$ cat src/rtl/proc_defs_pkg.sv
// Shared pipeline definitions: word/address widths, fetch FSM encodings and
// the IF/ID entry layout used by fetch and decode.
package proc_defs;

  localparam int DATA_W       = 16;
  localparam int ADDR_W       = 20;
  localparam int IMM_FLAG_BIT = 0;

  localparam logic [ADDR_W-1:0] RESET_VEC_HI_ADDR = '0;
  localparam logic [ADDR_W-1:0] RESET_VEC_LO_ADDR = ADDR_W'(1);

  typedef enum logic [1:0] {
    VEC_HI    = 2'd0,
    VEC_LO    = 2'd1,
    FETCH     = 2'd2,
    FETCH_IMM = 2'd3
  } fetch_state_e;

  typedef struct packed {
    logic              valid;
    logic [DATA_W-1:0] instr;
    logic [DATA_W-1:0] imm;
    logic              has_imm;
    logic [ADDR_W-1:0] pc;
    logic [ADDR_W-1:0] next_pc;
  } if_id_t;

endpackage

$ cat src/rtl/if_id_reg.sv
// IF/ID pipeline register: load replaces the whole entry, clear only kills
// valid so the payload stays readable for debug.
module if_id_reg
  import proc_defs::*;
(
  input  logic   clk,
  input  logic   rst,
  input  logic   i_ld,
  input  logic   i_clr,
  input  if_id_t i_d,
  output if_id_t o_q
);

  if_id_t r_q;

  always_ff @(posedge clk or posedge rst) begin
    if (rst)        r_q       <= '0;
    else if (i_clr) r_q.valid <= 1'b0;
    else if (i_ld)  r_q       <= i_d;
  end

  assign o_q = r_q;

endmodule

$ cat src/rtl/fetch_stage.sv
// Instruction fetch: loads the reset vector from words 0/1, then fetches
// sequentially, folding two-word instructions into a single IF/ID entry.
module fetch_stage
  import proc_defs::*;
(
  input  logic              clk,
  input  logic              rst,
  output logic [ADDR_W-1:0] imem_addr,
  input  logic [DATA_W-1:0] imem_data,
  input  logic              stall,
  input  logic              redirect_valid,
  input  logic [ADDR_W-1:0] redirect_pc,
  output logic              if_valid,
  output logic [DATA_W-1:0] if_instr,
  output logic [DATA_W-1:0] if_imm,
  output logic              if_has_imm,
  output logic [ADDR_W-1:0] if_pc,
  output logic [ADDR_W-1:0] if_next_pc
);

  fetch_state_e      r_state;
  logic [ADDR_W-1:0] r_pc;
  logic [ADDR_W-1:0] r_hold_pc;
  logic [DATA_W-1:0] r_hold_instr;

  logic [ADDR_W-1:0] w_pc_inc;
  logic              w_imm_flag;
  logic              w_ld;
  logic              w_clr;
  if_id_t            w_d;
  if_id_t            w_q;

  // Wraps modulo 2^ADDR_W, so an immediate after 0xFFFFF comes from 0.
  assign w_pc_inc   = r_pc + ADDR_W'(1);
  assign w_imm_flag = imem_data[IMM_FLAG_BIT];

  always_comb begin
    case (r_state)
      VEC_HI:  imem_addr = RESET_VEC_HI_ADDR;
      VEC_LO:  imem_addr = RESET_VEC_LO_ADDR;
      default: imem_addr = r_pc;
    endcase
  end

  always_comb begin
    w_ld  = 1'b0;
    w_clr = 1'b0;
    w_d   = '0;
    case (r_state)
      FETCH: begin
        if (redirect_valid) begin
          w_clr = 1'b1;
        end else if (!stall) begin
          if (w_imm_flag) begin
            w_clr = 1'b1;
          end else begin
            w_ld      = 1'b1;
            w_d.valid = 1'b1;
            w_d.instr = imem_data;
            w_d.pc    = r_pc;
            w_d.next_pc = w_pc_inc;
          end
        end
      end
      FETCH_IMM: begin
        if (redirect_valid) begin
          w_clr = 1'b1;
        end else if (!stall) begin
          w_ld        = 1'b1;
          w_d.valid   = 1'b1;
          w_d.instr   = r_hold_instr;
          w_d.imm     = imem_data;
          w_d.has_imm = 1'b1;
          w_d.pc      = r_hold_pc;
          w_d.next_pc = w_pc_inc;
        end
      end
      default: ;
    endcase
  end

  always_ff @(posedge clk or posedge rst) begin
    if (rst) begin
      r_state      <= VEC_HI;
      r_pc         <= '0;
      r_hold_pc    <= '0;
      r_hold_instr <= '0;
    end else begin
      case (r_state)
        VEC_HI: begin
          r_pc[ADDR_W-1:16] <= imem_data[ADDR_W-17:0];
          r_state           <= VEC_LO;
        end
        VEC_LO: begin
          r_pc[15:0] <= imem_data;
          r_state    <= FETCH;
        end
        FETCH: begin
          if (redirect_valid) begin
            r_pc <= redirect_pc;
          end else if (!stall) begin
            r_pc <= w_pc_inc;
            if (w_imm_flag) begin
              r_hold_instr <= imem_data;
              r_hold_pc    <= r_pc;
              r_state      <= FETCH_IMM;
            end
          end
        end
        FETCH_IMM: begin
          if (redirect_valid) begin
            r_pc    <= redirect_pc;
            r_state <= FETCH;
          end else if (!stall) begin
            r_pc    <= w_pc_inc;
            r_state <= FETCH;
          end
        end
        default: r_state <= VEC_HI;
      endcase
    end
  end

  if_id_reg u_if_id (
    .clk   (clk),
    .rst   (rst),
    .i_ld  (w_ld),
    .i_clr (w_clr),
    .i_d   (w_d),
    .o_q   (w_q)
  );

  assign if_valid   = w_q.valid;
  assign if_instr   = w_q.instr;
  assign if_imm     = w_q.imm;
  assign if_has_imm = w_q.has_imm;
  assign if_pc      = w_q.pc;
  assign if_next_pc = w_q.next_pc;

endmodule

$ cat config.mk
export PLATFORM = ihp-sg13g2
export DESIGN_NAME = fetch_stage
export DESIGN_NICKNAME = d
export VERILOG_FILES = /design/src/rtl/proc_defs_pkg.sv /design/src/rtl/if_id_reg.sv /design/src/rtl/fetch_stage.sv
export SDC_FILE = /design/constraint.sdc
export NUM_CORES = 1
export LEC_CHECK = 0
export BUFFER_PORTS_ARGS = -buffer_cell sg13g2_buf_2
export CAP_MARGIN = 15
export CORE_AREA = 18 18 182 267
export DETAILED_ROUTE_END_ITERATION = 16
export DIE_AREA = 0 0 200 285
export SLEW_MARGIN = 20
export SYNTH_ARGS = -nofsm -noshare
export SYNTH_HDL_FRONTEND = slang
export SYNTH_HIERARCHICAL = 1
export SYNTH_SLANG_ARGS = --single-unit
$ cat constraint.sdc
create_clock -name clk -period 2.4 [get_ports clk]
set_input_delay 0.24 -clock clk [delete_from_list [all_inputs] [get_ports clk]]
set_output_delay 0.24 -clock clk [all_outputs]
set_load 0.01 [all_outputs]
$ cat ihp-sg13g2_excerpts/config.mk
# Excerpt of ihp-sg13g2/config.mk
# The design's config.mk overrides what is set with ?=.
export DONT_USE_CELLS += \
sg13g2_lgcp_1 \
sg13g2_sighold \
sg13g2_slgcp_1 \
sg13g2_dfrbp_2
export MIN_ROUTING_LAYER    ?= Metal2
export MAX_ROUTING_LAYER    ?= Metal5
$ cat ihp-sg13g2_excerpts/tech.lef
# Excerpt of ihp-sg13g2/lef/sg13g2_tech.lef
LAYER Metal2
  TYPE ROUTING ;
  DIRECTION VERTICAL ;
  PITCH 0.48 ;
  WIDTH 0.20 ;
END Metal2
LAYER Metal3
  TYPE ROUTING ;
  DIRECTION HORIZONTAL ;
  PITCH 0.42 ;
  WIDTH 0.20 ;
END Metal3
LAYER Metal4
  TYPE ROUTING ;
  DIRECTION VERTICAL ;
  PITCH 0.48 ;
  WIDTH 0.20 ;
END Metal4
LAYER Metal5
  TYPE ROUTING ;
  DIRECTION HORIZONTAL ;
  PITCH 0.42 ;
  WIDTH 0.20 ;
END Metal5
# Excerpt of ihp-sg13g2/lef/sg13g2_stdcell.lef
SITE CoreSite
  CLASS CORE ;
  SIZE 0.48 BY 3.78 ;
END CoreSite
$ cat ihp-sg13g2_excerpts/setRC.tcl
# Excerpt of ihp-sg13g2/setRC.tcl
# kohm/um and pF/um, for estimates until the routed wires are extracted.
set_layer_rc -layer Metal2 -resistance 2.53519E-03 -capacitance 1.69121E-04
set_layer_rc -layer Metal3 -resistance 1.54329E-03 -capacitance 1.82832E-04
set_layer_rc -layer Metal4 -resistance 6.31424E-04 -capacitance 1.66454E-04
set_layer_rc -layer Metal5 -resistance 6.84051E-04 -capacitance 8.57431E-05
set_wire_rc -signal -resistance 2.07259E-03 -capacitance 1.73072E-04
set_wire_rc -clock -resistance 2.48603E-03 -capacitance 1.44812E-04
$ cat ihp-sg13g2_excerpts/cells.lib
/* Excerpt of the cell library that the flow read, with its values unchanged. It holds, for a
   selection of cell families, the type with the most total area after synthesis of the first run.
   It also covers part of the worst setup path after layout of the first run. Some of that path's
   arcs have their delay table, with only the index points near the path's slews and loads. Of an
   arc's conditions, only those that set its delay on the path are kept. Further tables are
   examples, with their first few index points only. Other cells, attributes and tables are omitted.
   */
/* ihp-sg13g2/lib/sg13g2_stdcell_typ_1p20V_25C.lib */
library (sg13g2_stdcell_typ_1p20V_25C) {
  delay_model : table_lookup;
  capacitive_load_unit (1,pf);
  leakage_power_unit : "1pW";
  time_unit : "1ns";
  voltage_unit : "1V";
  nom_temperature : 25;
  nom_voltage : 1.2;
  operating_conditions (sg13g2_stdcell_typ_1p20V_25C) {
    process : 1;
    temperature : 25;
    voltage : 1.2;
  }
  lu_table_template (TIMING_DELAY_7x7ds1) {
    variable_1 : input_net_transition;
    variable_2 : total_output_net_capacitance;
  }
  power_lut_template (passive_POWER_7x1ds1) {
    variable_1 : input_transition_time;
  }
  cell (sg13g2_a22oi_1) {
    area : 10.8486;
    cell_leakage_power : 138.865;
    pin (Y) {
      direction : "output";
      function : "!((A1*A2)+(B1*B2))";
    }
    pin (A1) {
      direction : "input";
      capacitance : 0.00310361;
      rise_capacitance : 0.00308057;
      fall_capacitance : 0.00312665;
    }
    pin (A2) {
      direction : "input";
      capacitance : 0.00309569;
      rise_capacitance : 0.00314706;
      fall_capacitance : 0.00304433;
    }
    pin (B1) {
      direction : "input";
      capacitance : 0.00303787;
      rise_capacitance : 0.00317505;
      fall_capacitance : 0.0029007;
    }
    pin (B2) {
      direction : "input";
      capacitance : 0.00301539;
      rise_capacitance : 0.00307879;
      fall_capacitance : 0.002952;
    }
  }
  cell (sg13g2_and2_1) {
    area : 9.072;
    cell_leakage_power : 137.61;
    pin (X) {
      direction : "output";
      function : "(A*B)";
    }
    pin (A) {
      direction : "input";
      capacitance : 0.00254256;
      rise_capacitance : 0.00254437;
      fall_capacitance : 0.00254074;
    }
    pin (B) {
      direction : "input";
      capacitance : 0.00253612;
      rise_capacitance : 0.0025895;
      fall_capacitance : 0.00248274;
    }
  }
  cell (sg13g2_buf_1) {
    area : 7.2576;
    pin (X) {
      direction : "output";
      function : "A";
      timing () {
        related_pin : "A";
        timing_sense : positive_unate;
        timing_type : combinational;
        cell_rise (TIMING_DELAY_7x7ds1) {
          index_1 ("0.0966, 0.174, 0.3294");
          index_2 ("0.039, 0.0648");
          values ( \
            "0.192875, 0.26469", \
            "0.214343, 0.286279", \
            "0.246186, 0.317797" \
          );
        }
      }
    }
    pin (A) {
      direction : "input";
      capacitance : 0.00226339;
      rise_capacitance : 0.00229273;
      fall_capacitance : 0.00223405;
    }
  }
  cell (sg13g2_dfrbpq_1) {
    area : 48.9888;
    cell_leakage_power : 510.516;
    pin (Q) {
      direction : "output";
      function : "IQ";
      timing () {
        related_pin : "CLK";
        timing_sense : non_unate;
        timing_type : rising_edge;
        cell_rise (TIMING_DELAY_7x7ds1) {
          index_1 ("0.0186, 0.0966");
          index_2 ("0.001, 0.0234");
          values ( \
            "0.156312, 0.221556", \
            "0.193883, 0.259702" \
          );
        }
      }
    }
    pin (CLK) {
      direction : "input";
      capacitance : 0.00276968;
      rise_capacitance : 0.00296935;
      fall_capacitance : 0.00253673;
      internal_power () {
        rise_power (passive_POWER_7x1ds1) {
          index_1 ("0.0186, 0.0966");
          values ( \
            "0.0110468, 0.0106605" \
          );
        }
      }
    }
    pin (D) {
      direction : "input";
      capacitance : 0.00141962;
      rise_capacitance : 0.00140953;
      fall_capacitance : 0.00142972;
    }
    pin (RESET_B) {
      direction : "input";
      capacitance : 0.00508666;
      rise_capacitance : 0.00509659;
      fall_capacitance : 0.00507838;
    }
    ff (IQ,IQN) {
      clear : "RESET_B'";
      clocked_on : "CLK";
      next_state : "D";
    }
  }
  cell (sg13g2_mux2_1) {
    area : 18.144;
    cell_leakage_power : 246.339;
    pin (X) {
      direction : "output";
      function : "(!S*A0)+(S*A1)";
      timing () {
        related_pin : "S";
        timing_sense : negative_unate;
        timing_type : combinational;
        when : "(A0 * !A1)";
        cell_fall (TIMING_DELAY_7x7ds1) {
          index_1 ("0.174, 0.3294, 0.6408");
          index_2 ("0.001, 0.0234");
          values ( \
            "0.193266, 0.259153", \
            "0.223782, 0.289763", \
            "0.268417, 0.334422" \
          );
        }
      }
    }
    pin (A0) {
      direction : "input";
      capacitance : 0.00278055;
      rise_capacitance : 0.00282301;
      fall_capacitance : 0.00273808;
    }
    pin (A1) {
      direction : "input";
      capacitance : 0.00288461;
      rise_capacitance : 0.0029269;
      fall_capacitance : 0.00284232;
    }
    pin (S) {
      direction : "input";
      capacitance : 0.00505031;
      rise_capacitance : 0.00509659;
      fall_capacitance : 0.00500403;
    }
  }
  cell (sg13g2_nand2_1) {
    area : 7.2576;
    pin (Y) {
      direction : "output";
      function : "!(A*B)";
      timing () {
        related_pin : "A";
        timing_sense : negative_unate;
        timing_type : combinational;
        cell_fall (TIMING_DELAY_7x7ds1) {
          index_1 ("0.0186, 0.0966");
          index_2 ("0.001, 0.0234, 0.039, 0.0648");
          values ( \
            "0.0301493, 0.124142, 0.187883, 0.29313", \
            "0.0529312, 0.165599, 0.230177, 0.335584" \
          );
        }
      }
    }
    pin (A) {
      direction : "input";
      capacitance : 0.00288593;
      rise_capacitance : 0.00292764;
      fall_capacitance : 0.00284422;
    }
    pin (B) {
      direction : "input";
      capacitance : 0.00297812;
      rise_capacitance : 0.00309603;
      fall_capacitance : 0.0028602;
    }
  }
  cell (sg13g2_nor2b_2) {
    area : 12.7008;
    pin (Y) {
      direction : "output";
      function : "!(A+!B_N)";
      timing () {
        related_pin : "B_N";
        timing_sense : positive_unate;
        timing_type : combinational;
        cell_rise (TIMING_DELAY_7x7ds1) {
          index_1 ("0.0186, 0.0966, 0.174");
          index_2 ("0.0468, 0.078, 0.1296");
          values ( \
            "0.213982, 0.30378, 0.452294", \
            "0.252127, 0.34221, 0.490906", \
            "0.278166, 0.368214, 0.51686" \
          );
        }
      }
    }
    pin (A) {
      direction : "input";
      capacitance : 0.00567165;
      rise_capacitance : 0.00582798;
      fall_capacitance : 0.00551533;
    }
    pin (B_N) {
      direction : "input";
      capacitance : 0.00268047;
      rise_capacitance : 0.00272502;
      fall_capacitance : 0.00263592;
    }
  }
}
# == Yosys cells after proc, flatten, opt, wreduce, memory -nomap -nowiden ==
# Cells that the tools add are included.
# word_totals
ff_bits,132
latchBits,0
mem_bits_rw,0
rom_bits,0
inputBits,40
output_inout_bits,94
word_cells,68
memories,0
# classes
add_sub_neg,1
n_mul,0
div,0
magnitude_cmp,0
n_eq_ne,8
shifts,0
n_mux,35
bitwise,3
n_reduce_logical,10
# op_table
cell,n
74-bit two-way mux,3
40-bit two-way mux,3
40-bit case mux with 2 select lines,1
17-bit two-way mux,4
20-bit two-way mux,2
20-bit case mux with 2 select lines,1
17-bit case mux with 2 select lines,1
16-bit case mux with 2 select lines,1
20-bit by 1-bit adder with 20-bit output (second input constant),1
1-bit two-way mux,10
2-bit two-way mux,5
2-bit case mux with 4 select lines,1
4-bit case mux with 2 select lines,1
4-bit AND reduction,2
2-bit != test (second input constant),3
2-bit AND reduction,3
2-bit nonzero test,3
2-bit equality test (second input constant),2
1-bit case mux with 2 select lines,2
3-bit by 2-bit != test with 1-bit output (second input constant),1
3-bit != test (second input constant),1
1-bit inverter,3
2-bit by 1-bit equality test with 1-bit output (second input constant),1
2-bit logical NOT,1
2-bit OR reduction,1

# == Longest topological paths before layout ==
# Gate-level depths: netlist of the first run.
# depth
depth_word,7
depth_mapped,12
ltp_nobuf,7

# == Hierarchy ==
# Netlist of the first run, hierarchy kept.
# modules_own_cells
module,n_inst,cells_each,area_each_um2,seq_area_each_um2
fetch_stage,1,468,6963.9,2841.4
if_id_reg,1,160,5361.6,3625.2

# == Worst setup path before layout of the first run ==
# OpenSTA, ideal clock, no wires.
# synth_path
kind,input -> register
startpoint,in redirect_valid
endpoint,"reg u_if_id.r_q, in the netlist u_if_id/o_q[40]"
arrival_time_ps,1523
required_ps,2278
setup_slack_ps,755
cell_stages,12
n_path_buf,5
path_cell_list,buf_2 -> nor2_1 -> nand2_1 -> nor3_1 -> buf_2 -> nor2_1 -> buf_2 -> inv_1 -> nor2b_2 -> buf_16 -> buf_16 -> mux2_1
# synth_via
elab_chain_cells,4
# synth_rtl
element,line,rtl
from (decl),fetch_stage.sv:11,"input logic redirect_valid,"
1-bit two-way mux (on tied branches),"fetch_stage.sv:66, fetch_stage.sv:51",
1-bit case mux with 2 select lines,fetch_stage.sv:49,case (r_state)
1-bit inverter (no source line),--,
2-bit AND reduction (no source line),--,
to (signal assigned),if_id_reg.sv:19,else if (i_ld) r_q <= i_d;
to (decl),if_id_reg.sv:14,if_id_t r_q;
# Several ways; a longest one is shown, not always the timed one.
# A chain may end at the register's enable or synchronous reset.

# == Final worst setup path of the first run ==
# layout_path
startpoint,reg r_state[1]
endpoint,"reg u_if_id.r_q, in the netlist u_if_id/o_q[68]"
# layout_via
elab_chain_cells,4
# layout_rtl
element,line,rtl
from (decl),fetch_stage.sv:21,fetch_state_e r_state;
from (signal assigned),fetch_stage.sv:84,r_state <= VEC_HI;
from (signal assigned),fetch_stage.sv:92,r_state <= VEC_LO;
from (signal assigned),fetch_stage.sv:96,r_state <= FETCH;
2-bit equality test,fetch_stage.sv:49,
1-bit case mux with 2 select lines,fetch_stage.sv:49,
1-bit inverter (no source line),--,
2-bit AND reduction (no source line),--,
# Several ways; a longest one is shown, not always the timed one.

# == Cells and area after synthesis of the first run, for the excerpt's cell types ==
# synth_cell_usage
lib_cell,n,total_area_um2
dfrbpq_1,132,6466.5
mux2_1,101,1832.5
a22oi_1,41,444.8
and2_1,40,362.9
buf_1,26,188.7
nand2_1,22,159.7
nor2b_2,1,12.7
other types (27),265,2857.7
all cells,628,12325.5

# == Slew, load and delay along the final worst setup path of the first run ==
# Extracted parasitics: loads include the wires, and delays are computed at the effective capacitance, not at the whole load.
# layout_launch
kind,register -> register
launch_clk_at_ns,0.3642
# layout_arcs
lib_cell,arc,edges,wire_delay_in_ns,in_slew_ns,load_cap_pF,arc_delay_ns
dfrbpq_1,CLK to Q,rise to rise,0.0000,0.0262,0.0169,0.2062
nand2_1,A to Y,rise to fall,0.0003,0.0766,0.0334,0.1962
nor3_1,C to Y,fall to rise,0.0002,0.1998,0.0081,0.1718
nor2_1,B to Y,rise to fall,0.0001,0.1569,0.0266,0.1551
inv_1,A to Y,fall to rise,0.0004,0.1116,0.0138,0.0943
nor2b_2,B_N to Y,rise to rise,0.0001,0.0789,0.0572,0.2731
buf_1,A to X,rise to rise,0.0005,0.2460,0.0423,0.2379
buf_1,A to X,rise to rise,0.0007,0.1779,0.0471,0.2373
mux2_1,S to X,rise to fall,0.0004,0.1968,0.0025,0.2021
# layout_path_end
arrival_time_ns,2.1408
required_ns,2.6465
setup_slack_ns,0.5057

==> metrics, run 1 <==
status=complete, but fails checks; failing checks=fanout limit; total track usage=6.72%; Worst EP required=2650 ps; post-synthesis net count=668; max-slew violations=0; maximum clock insertion buffer count=3; CP Cell Sequence=nand2_1 > nor3_1 > nor2_1 > inv_1 > nor2b_2 > buf_1 > buf_1 > mux2_1; sequential share of the synthesized area=52.5%; Core ar.=40200 um2; share of cells above drive strength 1=23.4%; Via Count=5240; Main synth FF type=dfrbpq_1; Inserted Clock Buffers=49; Critical Path Source Type=flip-flop; largest net degree at the start of global routing=17; Fillers=2536; NumNets Final=875; initial antenna violation count=0; CP delay by family, top=simple AND/OR/NAND/NOR gates; Final min period=1890 ps; die height=285 um; IO Pins=134; main area contributors after synthesis=dfrbpq_1 52%, mux2_1 15%, a22oi_1 3.6%; top cells by count, synth=132 x dfrbpq_1, 101 x mux2_1, 51 x inv_1; simple-gate share of the synthesized area=11.3%; Routed Antenna Nets=0; DP Cell Count=784; largest family of logic cells by synthesized area=multiplexers; GRT overflow=0; Max IR drop VDD=4.17 mV; # DRC=0; Initial Utilization=30.7%; XOR/XNOR Fraction of Synth Area=2.24%; post-synthesis mux area share=15.5%; max-fanout violation count=1; Rows=65; Final Instance Count excl. Fillers=837; CP Class=reg -> reg; # diodes=0; Pre-Repair DR Iteration Count=4; Max stage delay on crit path=270 ps; Worst-path clk slew=30 ps; die span in x=200 um; total power per unit cell area=545 nW/um2; final wirelength=28800 um; GP Congestion=0.504; library cells used by synthesis=34; Mapped Cells=628; worst slew pin tran=460 ps; most frequent CP cell=buf_1; Avg Synthesized Cell Area=19.6 um2; Vias/cell=6.26; top-area cell type share of the netlist area=52.5%; Compound-Gate Fraction of Synth Area=8.89%; Setup Total Neg Slack=0 ps; area taken by multi-input logic gates=4680 um2; RSZ-0062 raised after global routing=no; count of hold buffers inserted by post-cts repair=0; pre-CTS setup slack=255 ps; Area Overhead vs Synth=19.9%; detailed-route wire length per cell=34.4 um; final clock period utilization by the worst path=78.9%; post-DP HPWL=22800 um; CP endpoint kind=flip-flop; Critical Path AT=2140 ps; die area=57000 um2; Leakage=1.69 uW; # resized after CTS=0; Initial DRC Count=353; Reg area=6470 um2; design area=14800 um2; PortBufs=133; Hold Slack=81.3 ps; synth warn=4; Clock Latency Late Sink=370 ps; Root Driver=buf_8; post-synth top area cell=dfrbpq_1; MaxCap Viol Count=0; FF+latch count, synth=132; final hold violation count=0; first-pass GRT wire length=41700 um; Hold Path Class=in -> reg; vias in the first global route=5423; Slew headroom=81.7%; clock skew=8.14 ps; CTS Sinks=132; most common cell in the synthesized netlist=dfrbpq_1; crit path max fanout=8; final critical-path setup slack=506 ps; Cell Area, Synth=12300 um2; Crit-path slowest cell=nor2b_2; postcts setup bufs=0; worst path bufs/invs=3; Tapcell Cnt=0; CTS tree=built; # setup viols final=0; DP Area=13200 um2; htree depth=5; Max Clk Rate=528 MHz
[flip-flops by register name (all words and copies together), names as in the netlist]
register      cells
r_hold_instr     16
r_hold_pc        20
r_pc             20
r_state           2
u_if_id/o_q      74
[power by group]
group / total (uW) / internal (uW) / switching (uW)
logic: 1170 / 632 / 538
registers: 4060 / 3830 / 231
clock network: 2820 / 1980 / 841
total: 8050 / 6440 / 1610
[area by class of cell]
cell class                 instances  area share, %
timing repair buffer             217           12.4
sequential                       132           43.8
multi-input combinational        384           31.7
inverter                          51           1.88
clock buffer                      49           10.2
clock inverter                     4          0.147
[placed cells by master, fill, tap and decap left out]
| cell | count |
|---|---|
| buf_2 | 138 |
| dfrbpq_1 | 132 |
| mux2_1 | 101 |
| buf_1 | 79 |
| inv_1 | 55 |
| a22oi_1 | 41 |
| and2_1 | 40 |
| nor2_1 | 39 |
| buf_8 | 33 |
| o21ai_1 | 28 |
| nand2_1 | 22 |
| a21oi_1 | 19 |
| nand3_1 | 17 |
| buf_16 | 16 |
| a221oi_1 | 11 |
| xor2_1 | 10 |
| xnor2_1 | 9 |
| nor3_1 | 8 |
| nand4_1 | 6 |
| and3_1 | 4 |
| nand2b_1 | 4 |
| a21o_1 | 4 |
| mux2_2 | 4 |
| and4_1 | 3 |
| nand3b_1 | 3 |
| or3_1 | 3 |
| nor2b_1 | 2 |
| nor4_2 | 1 |
| nand2_2 | 1 |
| or2_1 | 1 |
| nor3_2 | 1 |
| a21oi_2 | 1 |
| nor2b_2 | 1 |
[tightest hold or removal path: cells and delay by family]
family / cells / cell delay [ps]
buffers and inverters: 1 / 60
AO/OA/AOI/OAI: 1 / 50
AND/OR/NAND/NOR: 1 / 40
[cells by family (layout without fill, tap and decap cells)]
kind of cell / Yosys count / count (layout)
simple gates: 156 / 156
buf+inv: 112 / 321
xor+xnor: 19 / 19
flops: 132 / 132
mux: 105 / 105
compound gates: 104 / 104
[routing by layer]
metal	track usage, %	routed length, um	share of wire, %
Metal5	0	5	0.017
Metal4	0.427	1690	5.8
Metal3	10.0	12200	42
Metal2	17.2	14900	52
[stage by stage]
step	total power, uW	util (%)
after floorplan	4850	-
after global placement	5270	32.9
after detailed placement	5290	32.9
after CTS	8120	36.7
after global routing	8370	36.7
final	8050	36.7
[path summary, 6_finish.rpt]
| path | startpoint | end | slack, ps | cells after the start |
|---|---|---|---|---|
| max in group asynchronous | rst | r_pc[4]$_DFFE_PP0P_ | 1510 | 5 |
| min | redirect_pc[12] | r_pc[12]$_DFFE_PP0P_ | 80 | 3 |
| max reg2reg | r_state[1]$_DFFE_PP0P_ | u_if_id/o_q[68]$_DFFE_PP0P_ | 510 | 8 |
| min in group asynchronous | rst | r_hold_pc[17]$_DFFE_PP0P_ | 220 | 2 |
| max | r_state[1]$_DFFE_PP0P_ | u_if_id/o_q[68]$_DFFE_PP0P_ | 510 | 8 |
| min reg2reg | r_hold_pc[6]$_DFFE_PP0P_ | r_hold_pc[6]$_DFFE_PP0P_ | 280 | 2 |
(Power assumes the default switching activity.)
==> run 2: changes to the inputs <==
clock period = 1.8 ns   (was 2.4 ns; I/O delays follow)
==> run 2 against run 1 <==
Compared with the run above: register-to-register slack worse by 260 ps; setup slack worse by 260 ps; clock-buffer cell count stayed put; highest routed layer is now Metal4; the run still ends with fanout limit unresolved; sequential share of layout area is 0.41 points lower; final cell count is 0.60% higher; utilization is 0.35 points higher; largest power group unchanged; die area stayed put.
==> metrics, run 2 (synthesis results as in run 1) <==
Root Driver=buf_8 (unchanged); CTS tree=built (unchanged); NumNets Final=880 (was 875); Initial Utilization=30.7% (unchanged); MaxCap Viol Count=0 (unchanged); # resized after CTS=0 (unchanged); Metal4 wire len=1080 um (was 1690 um); Critical Path Source Type=flip-flop (unchanged); Final min period=1560 ps (was 1890 ps); clock skew=7.63 ps (was 8.14 ps); Metal2 WL=15800 um (was 14900 um); final hold violation count=0 (unchanged); DP Area=13400 um2 (was 13200 um2); CP Class=reg -> reg (unchanged); Vias/cell=6.27 (was 6.26); Max IR drop VDD=7.20 mV (was 4.17 mV); max-fanout violation count=1 (unchanged); Reg area=6470 um2 (unchanged); Initial DRC Count=404 (was 353); Worst-path clk slew=30 ps (about the same); htree depth=5 (unchanged); post-DP HPWL=23300 um (was 22800 um); Max Clk Rate=642 MHz (was 528 MHz); die area=57000 um2 (unchanged); Via Count=5279 (was 5240); max reg flops=74 (unchanged); postcts setup bufs=0 (unchanged); area taken by multi-input logic gates=4680 um2 (unchanged); design area=14900 um2 (was 14800 um2); Metal3 Wirelength=12400 um (was 12200 um); final clock period utilization by the worst path=86.5% (was 78.9%); initial antenna violation count=0 (unchanged); detailed-route wire length per cell=34.7 um (was 34.4 um); RSZ-0062 raised after global routing=no (unchanged); # setup viols final=0 (unchanged); crit path max fanout=8 (unchanged); CP endpoint kind=flip-flop (unchanged); most common cell after layout, fill and taps aside=buf_2 (unchanged); Slew headroom=83.5% (was 81.7%); failing checks=fanout limit (unchanged); first-pass GRT wire length=42500 um (was 41700 um); share of cells above drive strength 1=25.3% (was 23.4%); Tapcell Cnt=0 (unchanged); Fillers=2536 (unchanged); commonest non-fill, non-tap cells in the layout=150 x buf_2, 132 x dfrbpq_1, 101 x mux2_1 (was 138 x buf_2, 132 x dfrbpq_1, 101 x mux2_1); total power per unit cell area=721 nW/um2 (was 545 nW/um2); GRT overflow=0 (unchanged); largest net degree at the start of global routing=17 (unchanged); Pre-Repair DR Iteration Count=4 (unchanged); CTS Sinks=132 (unchanged); final wirelength=29300 um (was 28800 um); Hold Path Class=in -> reg (unchanged); count of hold buffers inserted by post-cts repair=0 (unchanged); Rows=65 (unchanged); worst slew pin tran=414 ps (was 460 ps); Area Overhead vs Synth=21.0% (was 19.9%); die height=285 um (unchanged); PortBufs=133 (unchanged); Setup Total Neg Slack=0 ps (unchanged); # DRC=0 (unchanged); status=complete, but fails checks (unchanged); Worst EP required=2050 ps (was 2650 ps); IO Pins=134 (unchanged); die span in x=200 um (unchanged); Inserted Clock Buffers=49 (unchanged); max-slew violations=0 (unchanged); vias in the first global route=5439 (was 5423); GP Congestion=0.503 (was 0.504); maximum clock insertion buffer count=3 (unchanged); Critical Path AT=1810 ps (was 2140 ps); Leakage=1.68 uW (was 1.69 uW); Routed Antenna Nets=0 (unchanged); Clock Latency Late Sink=370 ps (about the same); Core ar.=40200 um2 (unchanged); # diodes=0 (unchanged); total track usage=6.82% (was 6.72%)
==> run 2: layout make-up <==
cell class | instances | share of cell area (%)
Timing Repair Buffer | 222 | 13.2
Clock buffer | 49 | 10.1
Inverter | 51 | 1.86
Clock inverter | 4 | 0.146
Multi-Input combinational cell | 384 | 31.4
Sequential cell | 132 | 43.4
==> run 2: worst paths after layout <==
path,from,to,slack [ps],depth (start not counted)
worst max-delay path,r_pc[2]$_DFFE_PP0P_,u_if_id/o_q[19]$_DFFE_PP0P_,240,7
worst min-delay path,redirect_pc[12],r_pc[12]$_DFFE_PP0P_,20,3
worst max register to register,r_pc[2]$_DFFE_PP0P_,u_if_id/o_q[19]$_DFFE_PP0P_,240,7
worst min register to register,r_hold_instr[0]$_DFFE_PP0P_,r_hold_instr[0]$_DFFE_PP0P_,280,1
max in group asynchronous,rst,u_if_id/o_q[33]$_DFFE_PP0P_,1140,4
min in group asynchronous,rst,u_if_id/o_q[41]$_DFFE_PP0P_,150,2
==> run 2: power breakdown <==
part | internal (uW) | switching, uW
clock | 2640 | 1080
sequential | 5110 | 297
combinational | 868 | 755
total | 8610 | 2130
==> run 2: worst max-delay path: stages, from the launching register on <==
cell and delay (ps):
dfrbpq_1 280, nand4_1 240, buf_1 160, nor3_2 230
nand4_1 230, xnor2_1 130, nor2_1 70, mux2_1 100
==> run 2: per-layer routing <==
metal,global-route usage (%),share of wire [%]
Metal2,17.7,54
Metal3,10.1,42
Metal4,0.259,3.7
Metal5,0,0
==> run 2: per-stage QoR <==
stage	utilization, %	total power (uW)	cells	hold WS [ps]	worst slack, ps
detailed placement	33.3	7090	789	277	166
finish	37.1	10700	842	20.0	243
floorplan	-	6470	628	262	124
global route	37.1	11200	842	9.03	109
global placement	33.3	7070	789	273	213
CTS	37.1	10800	842	7.00	233
==> run 3: changes to the inputs <==
CELL_PAD_IN_SITES_DETAIL_PLACEMENT = 0   (was unset)
CELL_PAD_IN_SITES_GLOBAL_PLACEMENT = 1   (was unset)
CTS_CLUSTER_DIAMETER = 50   (was unset)
PLACE_DENSITY_LB_ADDON = 0.1   (was unset)
==> run 3 against run 2 <==
Compared with the run above: utilization increased by 0.31 points; first-iteration DRC count decreased by 56%; combinational power about the same; critical path type is now reg -> out; sequential cell count unchanged; largest cell class unchanged; the flow still finishes with violations (fanout limit); wire length increased by 4.7%; total power increased by 0.16%; cell area increased by 0.83%; sequential power about the same.
==> metrics, run 3 (synthesis results as in run 1) <==
final wirelength=30600 um (was 29300 um); Pre-Repair DR Iteration Count=4 (unchanged); largest net degree at the start of global routing=17 (unchanged); die area=57000 um2 (unchanged); maximum clock insertion buffer count=3 (unchanged); Slew headroom=87.4% (was 83.5%); Max IR drop VDD=7.71 mV (was 7.20 mV); detailed-route wire length per cell=35.6 um (was 34.7 um); status=complete, but fails checks (unchanged); first-pass GRT wire length=45000 um (was 42500 um); Inserted Clock Buffers=49 (unchanged); CTS tree=built (unchanged); # DRC=0 (unchanged); Clock Latency Late Sink=370 ps (about the same); clock skew=6.82 ps (was 7.63 ps); Hold Path Class=in -> reg (unchanged); Routed Antenna Nets=0 (unchanged); GRT overflow=0 (unchanged); share of cells above drive strength 1=24.0% (was 25.3%); CP Cell Sequence=buf_1 > buf_1 > buf_1 > and2_1 > buf_2 (was nand4_1 > buf_1 > nor3_2 > nand4_1 > xnor2_1 > nor2_1 > mux2_1); max-fanout violation count=1 (unchanged); Root Driver=buf_8 (unchanged); Max stage delay on crit path=240 ps (was 280 ps); vias in the first global route=5838 (was 5439); Leakage=1.66 uW (was 1.68 uW); worst slew pin tran=315 ps (was 414 ps); NumNets Final=898 (was 880); GP Congestion=0.511 (was 0.503); CP Class=reg -> out (was reg -> reg); Max Clk Rate=616 MHz (was 642 MHz); Crit-path slowest cell=buf_1 (was dfrbpq_1); final clock period utilization by the worst path=90.2% (was 86.5%); Via Count=5204 (was 5279); htree depth=5 (unchanged); total power=10800 uW (was 10700 uW); Area Overhead vs Synth=22.0% (was 21.0%); IO Pins=134 (unchanged); commonest non-fill, non-tap cells in the layout=142 x buf_2, 132 x dfrbpq_1, 101 x mux2_1 (was 150 x buf_2, 132 x dfrbpq_1, 101 x mux2_1); Vias/cell=6.05 (was 6.27); pre-CTS setup slack=67.5 ps (was 166 ps); Initial Utilization=30.7% (unchanged); # diodes=0 (unchanged); MaxCap Viol Count=0 (unchanged); final critical-path setup slack=176 ps (was 243 ps); Initial DRC Count=177 (was 404); Critical Path Source Type=flip-flop (unchanged); initial antenna violation count=0 (unchanged); max-slew violations=0 (unchanged); DP Cell Count=804 (was 789); total power per unit cell area=716 nW/um2 (was 721 nW/um2); post-DP HPWL=24200 um (was 23300 um); final hold violation count=0 (unchanged); Final min period=1620 ps (was 1560 ps); worst reg-to-reg path cell count=7 (unchanged); PortBufs=133 (unchanged); Worst-path clk slew=20 ps (was 30 ps); most common cell after layout, fill and taps aside=buf_2 (unchanged); max reg flops=74 (unchanged); Core ar.=40200 um2 (unchanged); Metal3 Wirelength=14700 um (was 12400 um); crit path max fanout=8 (unchanged); most frequent CP cell=buf_1 (was nand4_1); Setup Total Neg Slack=0 ps (unchanged); Critical Path AT=1440 ps (was 1810 ps); Fillers=2598 (was 2536); Final Instance Count excl. Fillers=860 (was 842); CTS Sinks=132 (unchanged); total track usage=7.25% (was 6.82%); die height=285 um (unchanged); die span in x=200 um (unchanged); Tapcell Cnt=0 (unchanged); Rows=65 (unchanged); Hold Slack=19.7 ps (was 20.0 ps); Metal4 wire len=555 um (was 1080 um); Worst EP required=1620 ps (was 2050 ps); failing checks=fanout limit (unchanged); Metal2 WL=15400 um (was 15800 um); RSZ-0062 raised after global routing=no (unchanged); # setup viols final=0 (unchanged); hold depth=3 (unchanged); CP endpoint kind=primary output (was flip-flop)
==> run 3: cell count changes in the layout (fill, tap and decap cells not counted), sizes merged <==
cell         delta
buf            +15
dlygate4sd3     +3
==> run 3: timing repair <==
item | CTS | global route
hold buffers | 3 | 0
resized for setup | 0 | 0
setup buffers | 0 | 0
hold endpoints to repair | 3 | 0
==> run 3: final cells by class <==
type	instances	area (um2)	area share, %
Sequential cell	132	6470	43.0
Clock inverter	4	21.8	0.145
Clock buffer	49	1500	10.0
Inverter	51	278	1.85
Timing Repair Buffer	240	2090	13.9
Multi-Input combinational cell	384	4680	31.1
==> run 3: final timing paths <==
path / from / end / slack [ps]
setup / recovery: r_state[1]$_DFFE_PP0P_ / imem_addr[12] / 180
hold / removal: redirect_pc[9] / r_pc[9]$_DFFE_PP0P_ / 20
setup reg to reg: r_state[1]$_DFFE_PP0P_ / r_pc[15]$_DFFE_PP0P_ / 240
hold reg to reg: r_hold_instr[0]$_DFFE_PP0P_ / r_hold_instr[0]$_DFFE_PP0P_ / 280
max in group asynchronous: rst / u_if_id/o_q[40]$_DFFE_PP0P_ / 1090
min in group asynchronous: rst / r_hold_instr[5]$_DFFE_PP0P_ / 240
==> run 3: per-stage QoR <==
| step | instance area (um2) | util, % |
|---|---|---|
| floorplan | 12300 | - |
| global placement | 13500 | 33.5 |
| detailed placement | 13500 | 33.5 |
| CTS | 15000 | 37.4 |
| global route | 15000 | 37.4 |
| finish | 15000 | 37.4 |
==> run 3: power breakdown <==
part | internal [uW] | switching, uW
clock | 2640 | 1100
combinational | 868 | 763
sequential | 5110 | 291
total | 8610 | 2150
==> run 3: critical path, delay by kind of cell (launching register included) <==
kind / cells / cell delay, ps
buffers and inverters: 4 / 710
flip-flops: 1 / 220
AND/OR/NAND/NOR: 1 / 150
==> run 3: metal layers <==
metal   share of wire [%]  up-vias  GRT usage, %
Metal5                  0        -             0
Metal4                1.8        0             0
Metal3                 48       43          12.4
Metal2                 50     2433          17.0
Metal1                  -     2728             -
